$ cat config.mk
export PLATFORM = ihp-sg13g2
export DESIGN_NAME = baud_tick_gen
export DESIGN_NICKNAME = d
export VERILOG_FILES = /design/src/rtl/baud_pkg.sv /design/src/rtl/baud_div_lut.sv /design/src/rtl/baud_tick_gen.sv
export SDC_FILE = /design/constraint.sdc
export NUM_CORES = 1
export LEC_CHECK = 0
export BUFFER_PORTS_ARGS = -buffer_cell sg13g2_buf_1
export CAP_MARGIN = 5
export CORE_MARGIN = 20
export CORE_UTILIZATION = 35
export CTS_CLUSTER_DIAMETER = 150
export DETAILED_ROUTE_END_ITERATION = 10
export HOLD_SLACK_MARGIN = 0.12
export PLACE_DENSITY = 0.52
export SLEW_MARGIN = 15
export SYNTH_ARGS = -nofsm -noshare
export SYNTH_HDL_FRONTEND = slang
export SYNTH_HIERARCHICAL = 1
export SYNTH_SLANG_ARGS = --single-unit
$ cat constraint.sdc
create_clock -name clk -period 4.2 [get_ports clk]
set_input_delay 0.21 -clock clk [delete_from_list [all_inputs] [get_ports clk]]
set_output_delay 0.21 -clock clk [all_outputs]
set_load 0.02 [all_outputs]
$ cat src/rtl/baud_pkg.sv
// Baud-rate table and round-half-up divisor helper for the UART timebase.
// Shared by baud_div_lut and baud_tick_gen (BAUD_EXT_DIV_EN adds the external-divisor select).
package baud_pkg;

  localparam int unsigned NUM_RATES = 12;
  localparam int unsigned SEL_W     = 4;

  // Highest table index, and the code reserved for the external divisor / reset value
  localparam logic [SEL_W-1:0] SEL_MAX = 4'd11;
  localparam logic [SEL_W-1:0] SEL_EXT = 4'hF;

  localparam int unsigned BAUD_TABLE [NUM_RATES] = '{
    300, 1200, 2400, 4800, 9600, 19200,
    38400, 57600, 115200, 230400, 460800, 921600
  };

  function automatic int unsigned div_of(input int unsigned clk_hz,
                                         input int unsigned baud);
    if (baud == 0) return 0;
    return (clk_hz + baud / 2) / baud;
  endfunction

endpackage

$ cat src/rtl/baud_div_lut.sv
// Combinational baud select -> divisor lookup; table is fixed at elaboration.
// With BAUD_EXT_DIV_EN, select code 15 passes ext_div through.
module baud_div_lut
  import baud_pkg::*;
#(
  parameter int unsigned CLK_HZ = 100_000_000,
  parameter int unsigned CNT_W  = 19
) (
  input  logic [SEL_W-1:0] sel,
`ifdef BAUD_EXT_DIV_EN
  input  logic [CNT_W-1:0] ext_div,
`endif
  output logic [CNT_W-1:0] div_c,
  output logic             valid_c
);

  logic [CNT_W-1:0] div_tbl [NUM_RATES];

  for (genvar i = 0; i < NUM_RATES; i++) begin : g_rate
    localparam int unsigned DIV = div_of(CLK_HZ, BAUD_TABLE[i]);
    assign div_tbl[i] = CNT_W'(DIV);
  end

  always_comb begin
    div_c   = '0;
    valid_c = 1'b0;
    if (sel <= SEL_MAX) begin
      div_c   = div_tbl[sel];
      valid_c = 1'b1;
    end
`ifdef BAUD_EXT_DIV_EN
    else if (sel == SEL_EXT) begin
      div_c   = ext_div;
      valid_c = (ext_div != '0);
    end
`endif
  end

endmodule

$ cat src/rtl/baud_tick_gen.sv
// UART bit-time counter producing registered bit, mid-bit and oversample strobes.
// Define BAUD_EXT_DIV_EN to add the ext_div input selectable with baud_sel 15.
module baud_tick_gen
  import baud_pkg::*;
#(
  parameter int unsigned CLK_HZ     = 100_000_000,
  parameter int unsigned CNT_W      = 19,
  parameter int unsigned OVERSAMPLE = 16
) (
  input  logic             clk,
  input  logic             reset_n,
  input  logic [SEL_W-1:0] baud_sel,
  input  logic             en,
  input  logic             restart,
`ifdef BAUD_EXT_DIV_EN
  input  logic [CNT_W-1:0] ext_div,
`endif
  output logic [CNT_W-1:0] k,
  output logic             valid,
  output logic             bit_tick,
  output logic             half_tick,
  output logic             os_tick
);

  logic [SEL_W-1:0] sel_q;
  logic [CNT_W-1:0] cnt, os_cnt;
  logic [CNT_W-1:0] lut_div;
  logic             lut_valid;

  logic             apply, reload;
  logic [CNT_W-1:0] os_div, half_div, k_m1, half_m1, os_m1;

  logic [CNT_W-1:0] k_d, cnt_d, os_cnt_d;
  logic             valid_d, bit_d, half_d, os_d;

  baud_div_lut #(
    .CLK_HZ (CLK_HZ),
    .CNT_W  (CNT_W)
  ) u_lut (
    .sel     (baud_sel),
`ifdef BAUD_EXT_DIV_EN
    .ext_div (ext_div),
`endif
    .div_c   (lut_div),
    .valid_c (lut_valid)
  );

  // A changed select re-applies the table; the external divisor also reloads on restart
  always_comb begin
    apply = (baud_sel != sel_q);
`ifdef BAUD_EXT_DIV_EN
    reload = apply || restart;
`else
    reload = apply;
`endif
  end

  // Compare points derived from the active divisor, each floored at one clock
  always_comb begin
    os_div = k / CNT_W'(OVERSAMPLE);
    if (os_div == '0) os_div = CNT_W'(1);
    half_div = k >> 1;
    if (half_div == '0) half_div = CNT_W'(1);
    k_m1    = k - CNT_W'(1);
    half_m1 = half_div - CNT_W'(1);
    os_m1   = os_div - CNT_W'(1);
  end

  always_comb begin
    k_d      = k;
    valid_d  = valid;
    cnt_d    = cnt;
    os_cnt_d = os_cnt;
    bit_d    = 1'b0;
    half_d   = 1'b0;
    os_d     = 1'b0;

    if (reload) begin
      k_d     = lut_div;
      valid_d = lut_valid;
    end

    if (apply || restart) begin
      cnt_d    = '0;
      os_cnt_d = '0;
    end else if (en && valid) begin
      bit_d    = (cnt == k_m1);
      half_d   = (cnt == half_m1);
      os_d     = (os_cnt == os_m1);
      cnt_d    = bit_d ? '0 : cnt + CNT_W'(1);
      os_cnt_d = (bit_d || os_d) ? '0 : os_cnt + CNT_W'(1);
    end
  end

  always_ff @(posedge clk) begin
    if (!reset_n) begin
      sel_q     <= SEL_EXT;
      k         <= '0;
      valid     <= 1'b0;
      cnt       <= '0;
      os_cnt    <= '0;
      bit_tick  <= 1'b0;
      half_tick <= 1'b0;
      os_tick   <= 1'b0;
    end else begin
      sel_q     <= baud_sel;
      k         <= k_d;
      valid     <= valid_d;
      cnt       <= cnt_d;
      os_cnt    <= os_cnt_d;
      bit_tick  <= bit_d;
      half_tick <= half_d;
      os_tick   <= os_d;
    end
  end

endmodule

# Word level (Yosys, flattened, before mapping)

Memory sizes are Yosys's and may differ from the RTL's.
Index checks and enable logic that the tools add are counted.

Output and inout bits: 23
Input bits: 8
Flip-flop bits (word level): 65
Latch bits: 0
RAM bits: 0
ROM bits: 304
Word-level logic and storage cells: 38
Memories: 1

Multiplexer cells: 8
$lt $le $gt $ge: 2
Divide/modulo/power cells: 0
Reduce and logical (&&, ||, !) cells: 7
Bitwise gates (word level): 3
Add/sub/neg operators: 5
Eq/ne operators: 4
Multiply operators: 0
Shift operators: 0

Memory list:

| name             | depth | bits a word | rd ports | clocked after Yosys merged registers in | write ports | RTL line           | RTL |
|---|---|---|---|---|---|---|---|
| (name not given) | 16    | 19          | 1        | 0                                       | 0           | baud_div_lut.sv:28 | `div_c = div_tbl[sel];` |

Operators by type and width:

| cell                                                     | count |
|---|---|
| two-way mux 19 bit                                       | 5 |
| equality test 19 bit                                     | 3 |
| subtractor 19 x 1 -> 19 bit, second input constant       | 3 |
| adder 19 x 1 -> 19 bit, second input constant            | 2 |
| zero test 19 bit                                         | 2 |
| two-way mux 18 bit                                       | 1 |
| two-way mux 15 bit                                       | 1 |
| greater-or-equal comparator 5 bit, second input constant | 1 |
| inverter 4 -> 5 bit                                      | 1 |
| <= comparator 4 bit, second input constant               | 1 |
| != test 4 bit                                            | 1 |
| OR reduction 3 bit                                       | 1 |
| logical OR 1 bit                                         | 2 |
| inverter 1 bit                                           | 2 |
| OR reduction 2 bit                                       | 1 |
| logical AND 1 bit                                        | 1 |
| two-way mux 1 bit                                        | 1 |

# Longest topological paths before layout

Gate-level depths: netlist (run 1).

Word-level depth: 6
Gate-level depth with buffers: 12

# Cells and area by module

The synthesis (run 1) kept the hierarchy.

Modules (own cells, without submodules):

| module        | times used | cells an instance | area each (µm²) |
|---|---|---|---|
| baud_tick_gen | 1          | 533               | 8259.0 |
| baud_div_lut  | 1          | 54                | 562.5 |

# Worst setup path after synthesis (run 1)

No wires, ideal clock.

Path kind: register -> register
From: register k[18]
To: register os_cnt[10]
Path slack: 2369 ps
Library setup time: 120 ps
Data required time: 4080 ps
Arrival time: 1711 ps
Stages on the path, launching flop included: 11
Cells stage by stage: dfrbpq_1 > buf_8 > nor4_1 > nand4_1 > a21o_1 > a221oi_1 > nand4_1 > or4_1 > nor2_2 > buf_8 > nor3_1

Cells in the longest elaborated chain, start to end: 6

RTL lines:

| element                     | RTL line             | RTL |
|---|---|---|
| start, declared             | baud_tick_gen.sv:18  | `output logic [CNT_W-1:0] k,` |
| start signal, assigned      | baud_tick_gen.sv:107 | `k <= k_d;` |
| zero test 19 bit            | baud_tick_gen.sv:61  | `if (os_div == '0) os_div = CNT_W'(1);` |
| two-way mux 15 bit          | baud_tick_gen.sv:61  |  |
| subtractor 19 x 1 -> 19 bit | baud_tick_gen.sv:66  | `os_m1 = os_div - CNT_W'(1);` |
| equality test 19 bit        | baud_tick_gen.sv:89  | `os_d = (os_cnt == os_m1);` |
| logical OR 1 bit *          | baud_tick_gen.sv:91  | `os_cnt_d = (bit_d \|\| os_d) ? '0 : os_cnt + CNT_W'(1);` |
| two-way mux 19 bit *        | baud_tick_gen.sv:91  |  |
| end signal, assigned        | baud_tick_gen.sv:110 | `os_cnt <= os_cnt_d;` |
| end, declared               | baud_tick_gen.sv:26  | `logic [CNT_W-1:0] cnt, os_cnt;` |

Every way passes the cells marked *; elsewhere a longest branch is shown, timed or not.
A chain may end at the register's enable or synchronous reset.

# Worst setup path after layout (run 1)

From: register k[7]
To: register cnt[4]

Cells in the longest elaborated chain, start to end: 3

RTL lines:

| element                     | RTL line             | RTL |
|---|---|---|
| subtractor 19 x 1 -> 19 bit | baud_tick_gen.sv:64  | `k_m1 = k - CNT_W'(1);` |
| equality test 19 bit        | baud_tick_gen.sv:87  | `bit_d = (cnt == k_m1);` |
| two-way mux 19 bit          | baud_tick_gen.sv:90  | `cnt_d = bit_d ? '0 : cnt + CNT_W'(1);` |
| end signal, assigned        | baud_tick_gen.sv:109 | `cnt <= cnt_d;` |
| end, declared               | baud_tick_gen.sv:26  |  |

No other way between the ends.

==> results of run 1 <==
-- synth_stat cells --
library cell,instances
a21oi_1,14
a21oi_2,1
buf_1,34
a21o_1,10
dfrbpq_1,65
buf_8,6
o21ai_1,23
or3_1,2
buf_4,9
nand4_1,20
inv_1,9
nor2_1,47
nor3_1,37
nor2b_1,22
nor4_1,12
nand3b_1,9
nand2b_1,18
nand2_1,32
tiehi,1
and3_1,5
a22oi_1,4
tielo,1
and2_1,36
nor4_2,3
mux2_1,29
nor2b_2,1
nor2_2,2
a221oi_1,5
xor2_1,41
nand3_1,21
or2_1,7
xnor2_1,41
and4_1,5
or4_1,6
buf_2,9
-- path summary, 6_finish.rpt --
kind,startpoint,endpoint,slack [ns]
worst max register to register,k[7]$_SDFFE_PN0P_,cnt[4]$_SDFFE_PP0P_,1.56
worst min-delay path,reset_n,k[11]$_SDFFE_PN0P_,0.14
worst max-delay path,k[7]$_SDFFE_PN0P_,cnt[4]$_SDFFE_PP0P_,1.56
worst min register to register,os_cnt[5]$_SDFFE_PP0P_,os_cnt[5]$_SDFFE_PP0P_,0.34
-- sequential cells by signal (all words and copies together), names as in the netlist --
name	cells
bit_tick	1
cnt	19
os_cnt	19
sel_q	4
os_tick	1
half_tick	1
k	19
valid	1
-- metal layers --
layer / up-vias / wire length, µm / track usage (%) / part of all wire (%)
Metal1: 2182 / - / - / -
Metal2: 1828 / 9230 / 15.4 / 52
Metal3: 102 / 7610 / 9.73 / 43
Metal4: 2 / 772 / 0.238 / 4.4
Metal5: - / 12 / 0 / 0.068
-- critical path, stage by stage (launching register included) --
cell	delay, ns
dfrbpq_1	0.21
nor3_1	0.45
nand4_1	0.24
xor2_1	0.14
or3_1	0.16
a221oi_1	0.15
nand4_1	0.24
o21ai_1	0.26
buf_1	0.21
buf_1	0.19
buf_1	0.20
nor2_1	0.07
-- cells by family (layout without fill, tap and decap cells) --
logic type	count (synthesis)	in the layout	synth area share (%)
multiplexers	29	29	5.96
buffers and inverters	67	112	7.36
AO/OA/AOI/OAI	57	57	6.72
AND/OR/NAND/NOR	285	285	30.2
flip-flops	65	65	36.1
XOR/XNOR	82	82	13.5
other	2	66	0.165
-- cell type report --
| type | instances | area share [%] |
|---|---|---|
| Clock buffer | 17 | 7.46 |
| Clock inverter | 15 | 0.813 |
| Inverter | 9 | 0.488 |
| Multi-Input combinational cell | 453 | 49.5 |
| Sequential cell | 65 | 31.7 |
| Tie cell | 66 | 4.77 |
| Timing Repair Buffer | 71 | 5.22 |
-- stage by stage --
stage | worst slack, ns | area [µm²] | power, mW | hold slack (ns)
global placement | 1.65 | 9190 | 1.07 | 0.325
detailed placement | 1.59 | 9190 | 1.07 | 0.326
CTS | 1.58 | 10000 | 1.90 | 0.130
finish | 1.56 | 10000 | 1.89 | 0.142
floorplan | 2.37 | 9290 | 1.03 | 0.285
global route | 1.33 | 10000 | 1.96 | 0.142
-- report_power, final --
group	internal (mW)	switching [mW]
Clock	0.580	0.239
Sequential	0.849	0.00992
Combinational	0.0873	0.119
==> impl_metrics.toml, run 1 <==
[sta]
finalSetupTns_ns = 0
hold_viol = 0
setup_viol = 0
maxSlewViolCount = 0
fin_crit_ns = 2.64
drv_fanout = 1
max-slew-margin-rel_pct = 78.5
period_share_pct = 62.9
skew_ns = 0.00460
max_freq_ghz = 0.378
rsz0062_at_grt = "false"
worst_pin_slew_ns = 0.539

[finish]
areaGrowthSynthToFinish_pct = 13.8
drive_gt1_share_pct = 3.45
fillerInstances = 1572
final_cells = 696
multi_input_area_um2 = 4970
final_cell_mix = "buf_1 (70), dfrbpq_1 (65), tiehi (65)"
final_common_cell = "buf_1"
fin_util_pct = 40.9
insertedDiodeCount = 0
regArea_um2 = 3180
layout.nets = 691

[clocking]
postCtsSetupBuffers = 0
clk_pin_slew_worst_paths_ns = 0.03
postCtsHoldBufs = 1
cts_sinks = 65
numCtsBuffers = 17
cts_max_path_buffers = 2
htree_num_levels = 4
ctsResizeCount = 0
clock_latency_ns = 0.29
cts_tree = "done"
ctsRootBufferMaster = "buf_8"

[worst_setup_path]
reg2regPathDepth = 11
start_kind = "register"
cp_data_required_time_ns = 4.37
worstPathMaxFanout = 8
criticalPathCategory = "register to register"
crit_path_end_kind = "register"
worstPathArrival_ns = 2.81

[route]
wire_per_inst_um = 25.3
postRouteAntennaNets = 0
drt_iter0_drc = 225
routed_via_density = 5.91
drc_errors = 0
dr_total_vias = 4114
drt-pass1-iter-count = 4
routed_wl_um = 17600

[die]
start_util_pct = 35.9
dieArea_um2 = 39500
rows = 41
die_x_um = 199
die_h_um = 199
taps = 0
pin_count = 31
core-area_um2 = 24500

[synthesis]
netlist_area_um2 = 8820
yosys.cell_types.count = 35
ys_ff_latch = 65
ys_top_cells_by_area = "dfrbpq_1 (36%), xnor2_1 (6.7%), xor2_1 (6.7%)"
yosys.area.top_type = "dfrbpq_1"
synth_seq_area_share_pct = 36.1
synth.avg_cell_area_um2 = 15.0
netlist_instances = 587
synth_top_area_share_pct = 36.1
synth_warnings = 4

[placement]
place.detailed.hpwl_um = 14200
port-buffer-count = 30
place_congestion = 0.508
dp.cells = 663

[min_path]
hold_depth = 2
min_path_type = "input pin to register"

[power_and_ir_drop]
power_density_nw_per_um2 = 188
p_leak_nw = 944
ir_worst_vdd_v = 0.00650

[global_route]
grt.total_usage_pct = 6.17
antenna_found_initial = 0
grt_max_degree = 17
grt-ovfl-total = 0
grt_pass1_wl_um = 27500
grt_pass1_vias = 4083

[status]
status = "finished with violations"
violations = "max-fanout violations"

[job]
drv_cap = 0
(Power assumes the default switching activity.)
==> inputs of run 2 (changes only) <==
- clock period: 4.2 -> 2.6 ns (I/O delays scaled with it)
==> impl_metrics.toml, run 2 (synthesis results as in run 1) <==
[status]
status = "finished with violations"
violations = "max-fanout violations"

[die]
core-area_um2 = 24500
taps = 0
die_h_um = 199
pin_count = 31
dieArea_um2 = 39500
die_x_um = 199
start_util_pct = 35.9
rows = 41

[sta]
skew_ns = 0.00954
maxSlewViolCount = 0
drv_fanout = 1
rsz0062_at_grt = "false"
worst_pin_slew_ns = 0.371
finalSetupTns_ns = 0
period_share_pct = 86.5
hold_viol = 0
setup_viol = 0
max_freq_ghz = 0.445
max-slew-margin-rel_pct = 85.2
fin_crit_ns = 2.25

[global_route]
grt-ovfl-total = 0
antenna_found_initial = 0
grt_max_degree = 17
grt_pass1_vias = 4300
grt_pass1_wl_um = 27800
grt.total_usage_pct = 6.24

[placement]
place_congestion = 0.500
port-buffer-count = 30
place.detailed.hpwl_um = 14000

[power_and_ir_drop]
combinationalPowerShare_pct = 11.1
seqPwrFrac_pct = 45.3
swShare_pct = 19.8
ir_worst_vdd_v = 0.00333
p_int_mw = 2.46
clockPowerShare_pct = 43.6
p_leak_nw = 939
power_density_nw_per_um2 = 300
power.switching_mw = 0.606
power_mw = 3.06

[finish]
multi_input_area_um2 = 4970
final_common_cell = "buf_1"
fillerInstances = 1540
reg_top3 = "cnt: 19 flops, k: 19 flops, os_cnt: 19 flops"
layout.nets = 706
areaGrowthSynthToFinish_pct = 15.7
final_cell_mix = "buf_1 (78), dfrbpq_1 (65), tiehi (65)"
drive_gt1_share_pct = 3.80
regArea_um2 = 3180
insertedDiodeCount = 0

[clocking]
ctsRootBufferMaster = "buf_8"
cts_max_path_buffers = 2
cts_sinks = 65
htree_num_levels = 4
ctsResizeCount = 0
clock_latency_ns = 0.30
cts_tree = "done"
numCtsBuffers = 17
clk_pin_slew_worst_paths_ns = 0.03

[worst_setup_path]
cp_data_required_time_ns = 2.78
start_kind = "register"
max_stage_delay_ns = 0.27
worstPathMaxFanout = 7
crit_path_end_kind = "register"
crit_path_frequent_cell = "buf_1"
cp_cell_sequence = "buf_1 > xnor2_1 > xor2_1 > a22oi_1 > or3_1 > a221oi_1 > nand4_1 > o21ai_1 > buf_2 > buf_1 > nor3_1"
worstSetupEndpoint = "os_cnt[14]$_SDFFE_PP0P_"
r2r_end = "os_cnt[14]$_SDFFE_PP0P_"
cp_slowest_cell = "dfrbpq_1"
critPathLaunch = "k[9]$_SDFFE_PN0P_"
worstPathArrival_ns = 2.43
rrSetupSlack_ns = 0.35
reg2regPathDepth = 11
reg2reg_from = "k[9]$_SDFFE_PN0P_"
criticalPathCategory = "register to register"

[job]
drv_cap = 0

[route]
wire_per_inst_um = 24.8
drc_errors = 0
drt-pass1-iter-count = 4
dr_total_vias = 4168
routed_wl_um = 17600
postRouteAntennaNets = 0
routed_via_density = 5.86
drt_iter0_drc = 252

[min_path]
min_path_type = "input pin to register"
worstHoldStart = "baud_sel[0]"
## run 2: cell types whose count changed in the layout (fill, tap and decap cells not counted)
cell | previous run | this run
buf_1 | 70 | 78
dlygate4sd3_1 | 1 | 5
buf_4 | 0 | 2
buf_2 | 0 | 1
## run 2: layout make-up
cell class              count  share of cell area [%]
tie cells                  66                    4.69
repair buffers             86                    6.72
multi-input cells         453                    48.7
clock buffers              17                    7.34
clock inverters            15                   0.800
inverters                   9                   0.480
flip-flops and latches     65                    31.2
## run 2: how the worst min path moves through the flow
stage                                          to  slack [ns]  depth (start not counted)
after floorplan               sel_q[0]$_SDFF_PN1_        0.23                          1
after global placement    os_cnt[18]$_SDFFE_PP0P_        0.33                          2
after detailed placement      sel_q[3]$_SDFF_PN1_        0.33                          2
after CTS                     sel_q[0]$_SDFF_PN1_        0.18                          3
after global routing          sel_q[0]$_SDFF_PN1_        0.20                          3
final                         sel_q[0]$_SDFF_PN1_        0.19                          3
## run 2: timing repair
item | 4_1_cts | 5_1_grt
hold buffers | 5 | 0
hold endpoints to repair | 8 | 0
setup endpoints to repair | 0 | 1
setup buffers | 0 | 3
## run 2: power by group through the flow
stage	sequential, mW	combinational [mW]	clock [mW]
floorplan	1.40	0.260	0
global placement	1.40	0.327	0
detailed placement	1.40	0.329	0
CTS	1.39	0.334	1.37
global route	1.39	0.373	1.41
finish	1.39	0.339	1.34
## run 2: critical path: cells and delay by family (launching register included)
kind / cells / cell delay (ns)
xor+xnor: 2 / 0.34
buf+inv: 3 / 0.51
simple gates: 3 / 0.46
compound gates: 3 / 0.56
flops: 1 / 0.27
## run 2: metrics by stage
step           utilization, %  setup slack [ns]  area, µm²  instances  hold WS (ns)
6_report                 41.6             0.352      10200        711         0.190
5_1_grt                  41.6             0.133      10200        711         0.195
4_1_cts                  41.4             0.119      10200        708         0.181
3_5_place_dp             37.7             0.149       9260        671         0.330
3_3_place_gp             37.7             0.121       9260        671         0.325
2_1_floorplan               -             0.769       9290        651         0.227
## run 2: per-layer routing
metal / wire length (µm) / GRT usage, % / up-vias
Metal5: 0 / 0 / -
Metal4: 719 / 0 / 0
Metal3: 7800 / 10.0 / 94
Metal2: 9110 / 15.5 / 1871
Metal1: - / - / 2203
==> inputs of run 3 (changes only) <==
- CELL_PAD_IN_SITES_DETAIL_PLACEMENT: not set -> 1
- CELL_PAD_IN_SITES_GLOBAL_PLACEMENT: not set -> 1
- PLACE_DENSITY: 0.52 -> 0.62
==> impl_metrics.toml, run 3 (synthesis results as in run 1) <==
[status]
status = "finished with violations"
violations = "max-fanout violations"

[sta]
fin_crit_ns = 2.35
maxSlewViolCount = 0
skew_ns = 0.0155
setup_viol = 0
drv_fanout = 1
hold_viol = 0
finalSetupTns_ns = 0
whs_ns = 0.141
rsz0062_at_grt = "false"
worst_pin_slew_ns = 0.430
max_freq_ghz = 0.426
period_share_pct = 90.2
max-slew-margin-rel_pct = 82.9

[finish]
layout.nets = 704
insertedDiodeCount = 0
reg_top3 = "cnt: 19 flops, k: 19 flops, os_cnt: 19 flops"
areaGrowthSynthToFinish_pct = 15.4
final_cell_mix = "buf_1 (78), dfrbpq_1 (65), tiehi (65)"
final_common_cell = "buf_1"
drive_gt1_share_pct = 3.53
final_cells = 709
fillerInstances = 1772

[global_route]
grt-ovfl-total = 0
antenna_found_initial = 0
grt.total_usage_pct = 6.80
grt_max_degree = 17
grt_pass1_wl_um = 30300
grt_pass1_vias = 4480

[worst_setup_path]
critPathBufInv = 3
start_kind = "register"
worstPathArrival_ns = 2.52
max_stage_delay_ns = 0.26
rrSetupSlack_ns = 0.25
worstPathMaxFanout = 8
cp_top_family = "simple AND/OR/NAND/NOR gates"
r2r_end = "os_cnt[6]$_SDFFE_PP0P_"
crit_path_frequent_cell = "buf_1"
reg2reg_from = "k[11]$_SDFFE_PN0P_"
cp_slowest_cell = "nor3_1"
cp_cell_sequence = "buf_1 > nor3_1 > nand4_1 > xor2_1 > or3_1 > a221oi_1 > nand4_1 > o21ai_1 > buf_1 > buf_1 > nor4_1"
critPathLaunch = "k[11]$_SDFFE_PN0P_"
reg2regPathDepth = 11
crit_path_end_kind = "register"
cp_data_required_time_ns = 2.77
criticalPathCategory = "register to register"

[die]
die_x_um = 199
pin_count = 31
taps = 0
die_h_um = 199
start_util_pct = 35.9
rows = 41
core-area_um2 = 24500
dieArea_um2 = 39500

[clocking]
numCtsBuffers = 17
cts_sinks = 65
ctsResizeCount = 0
clk_pin_slew_worst_paths_ns = 0.03
cts_tree = "done"
clock_latency_ns = 0.30
cts_max_path_buffers = 2
ctsRootBufferMaster = "buf_8"
htree_num_levels = 4

[route]
drc_errors = 0
drt_iter0_drc = 222
postRouteAntennaNets = 0
drt-pass1-iter-count = 4
dr_total_vias = 4147
routed_wl_um = 19100
wire_per_inst_um = 27.0
routed_via_density = 5.85

[min_path]
min_path_type = "input pin to register"
min_to = "os_cnt[0]$_SDFFE_PP0P_"
hold_depth = 3
worstHoldStart = "restart"

[placement]
dp.cells = 670
place.detailed.hpwl_um = 15200
port-buffer-count = 30
place_congestion = 0.498

[power_and_ir_drop]
ir_worst_vdd_v = 0.00547
power_mw = 3.06
p_leak_nw = 877
power_density_nw_per_um2 = 301

[job]
drv_cap = 0
## run 3: cell count changes in the layout (fill, tap and decap cells not counted)
cell / previous run / this run
buf_2: 1 / 0
buf_4: 2 / 1
## run 3: how the worst max path moves through the flow
| stage | to | slack, ns | cells past startpoint |
|---|---|---|---|
| after global routing | os_cnt[6]$_SDFFE_PP0P_ | 0.04 | 11 |
| after CTS | half_tick$_SDFF_PP0_ | 0.05 | 9 |
| after detailed placement | half_tick$_SDFF_PP0_ | 0.06 | 9 |
| after floorplan | os_cnt[10]$_SDFFE_PP0P_ | 0.77 | 10 |
| after global placement | half_tick$_SDFF_PP0_ | 0.12 | 9 |
| final | os_cnt[6]$_SDFFE_PP0P_ | 0.25 | 11 |
## run 3: area by class of cell
type | count | area (µm²) | share of cell area (%)
tie cells | 66 | 479 | 4.71
flip-flops and latches | 65 | 3180 | 31.3
clock buffers | 17 | 749 | 7.36
clock inverters | 15 | 81.6 | 0.802
inverters | 9 | 49.0 | 0.481
multi-input cells | 453 | 4970 | 48.9
repair buffers | 84 | 662 | 6.51
## run 3: repair_timing
item | 4_1_cts | 5_1_grt
endpoints found under the setup margin | 0 | 1
hold endpoints to repair | 5 | 0
hold buffers | 5 | 0
setup buffers | 0 | 2
## run 3: tightest hold or removal path, cell delays in order
cell,delay [ns]
buf_1,0.05
nand3b_1,0.16
a21oi_1,0.06
## run 3: routing by layer
metal   track usage (%)  wire length (µm)  vias up
Metal1                -                 -     2213
Metal2             16.9             10300     1858
Metal3             10.9              8200       73
Metal4            0.113               548        3
Metal5                0                32        -
## run 3: per-stage QoR
stage                     area [µm²]  utilization [%]  setup slack, ns
final                          10200             41.5            0.254
after global routing           10200             41.5           0.0370
after CTS                      10200             41.4           0.0453
after detailed placement        9240             37.7           0.0595
after global placement          9240             37.7            0.119
after floorplan                 9290                -            0.769
## run 3: power breakdown
group	switching [mW]	internal (mW)
logic	0.197	0.148
clock network	0.393	0.937
registers	0.0148	1.37
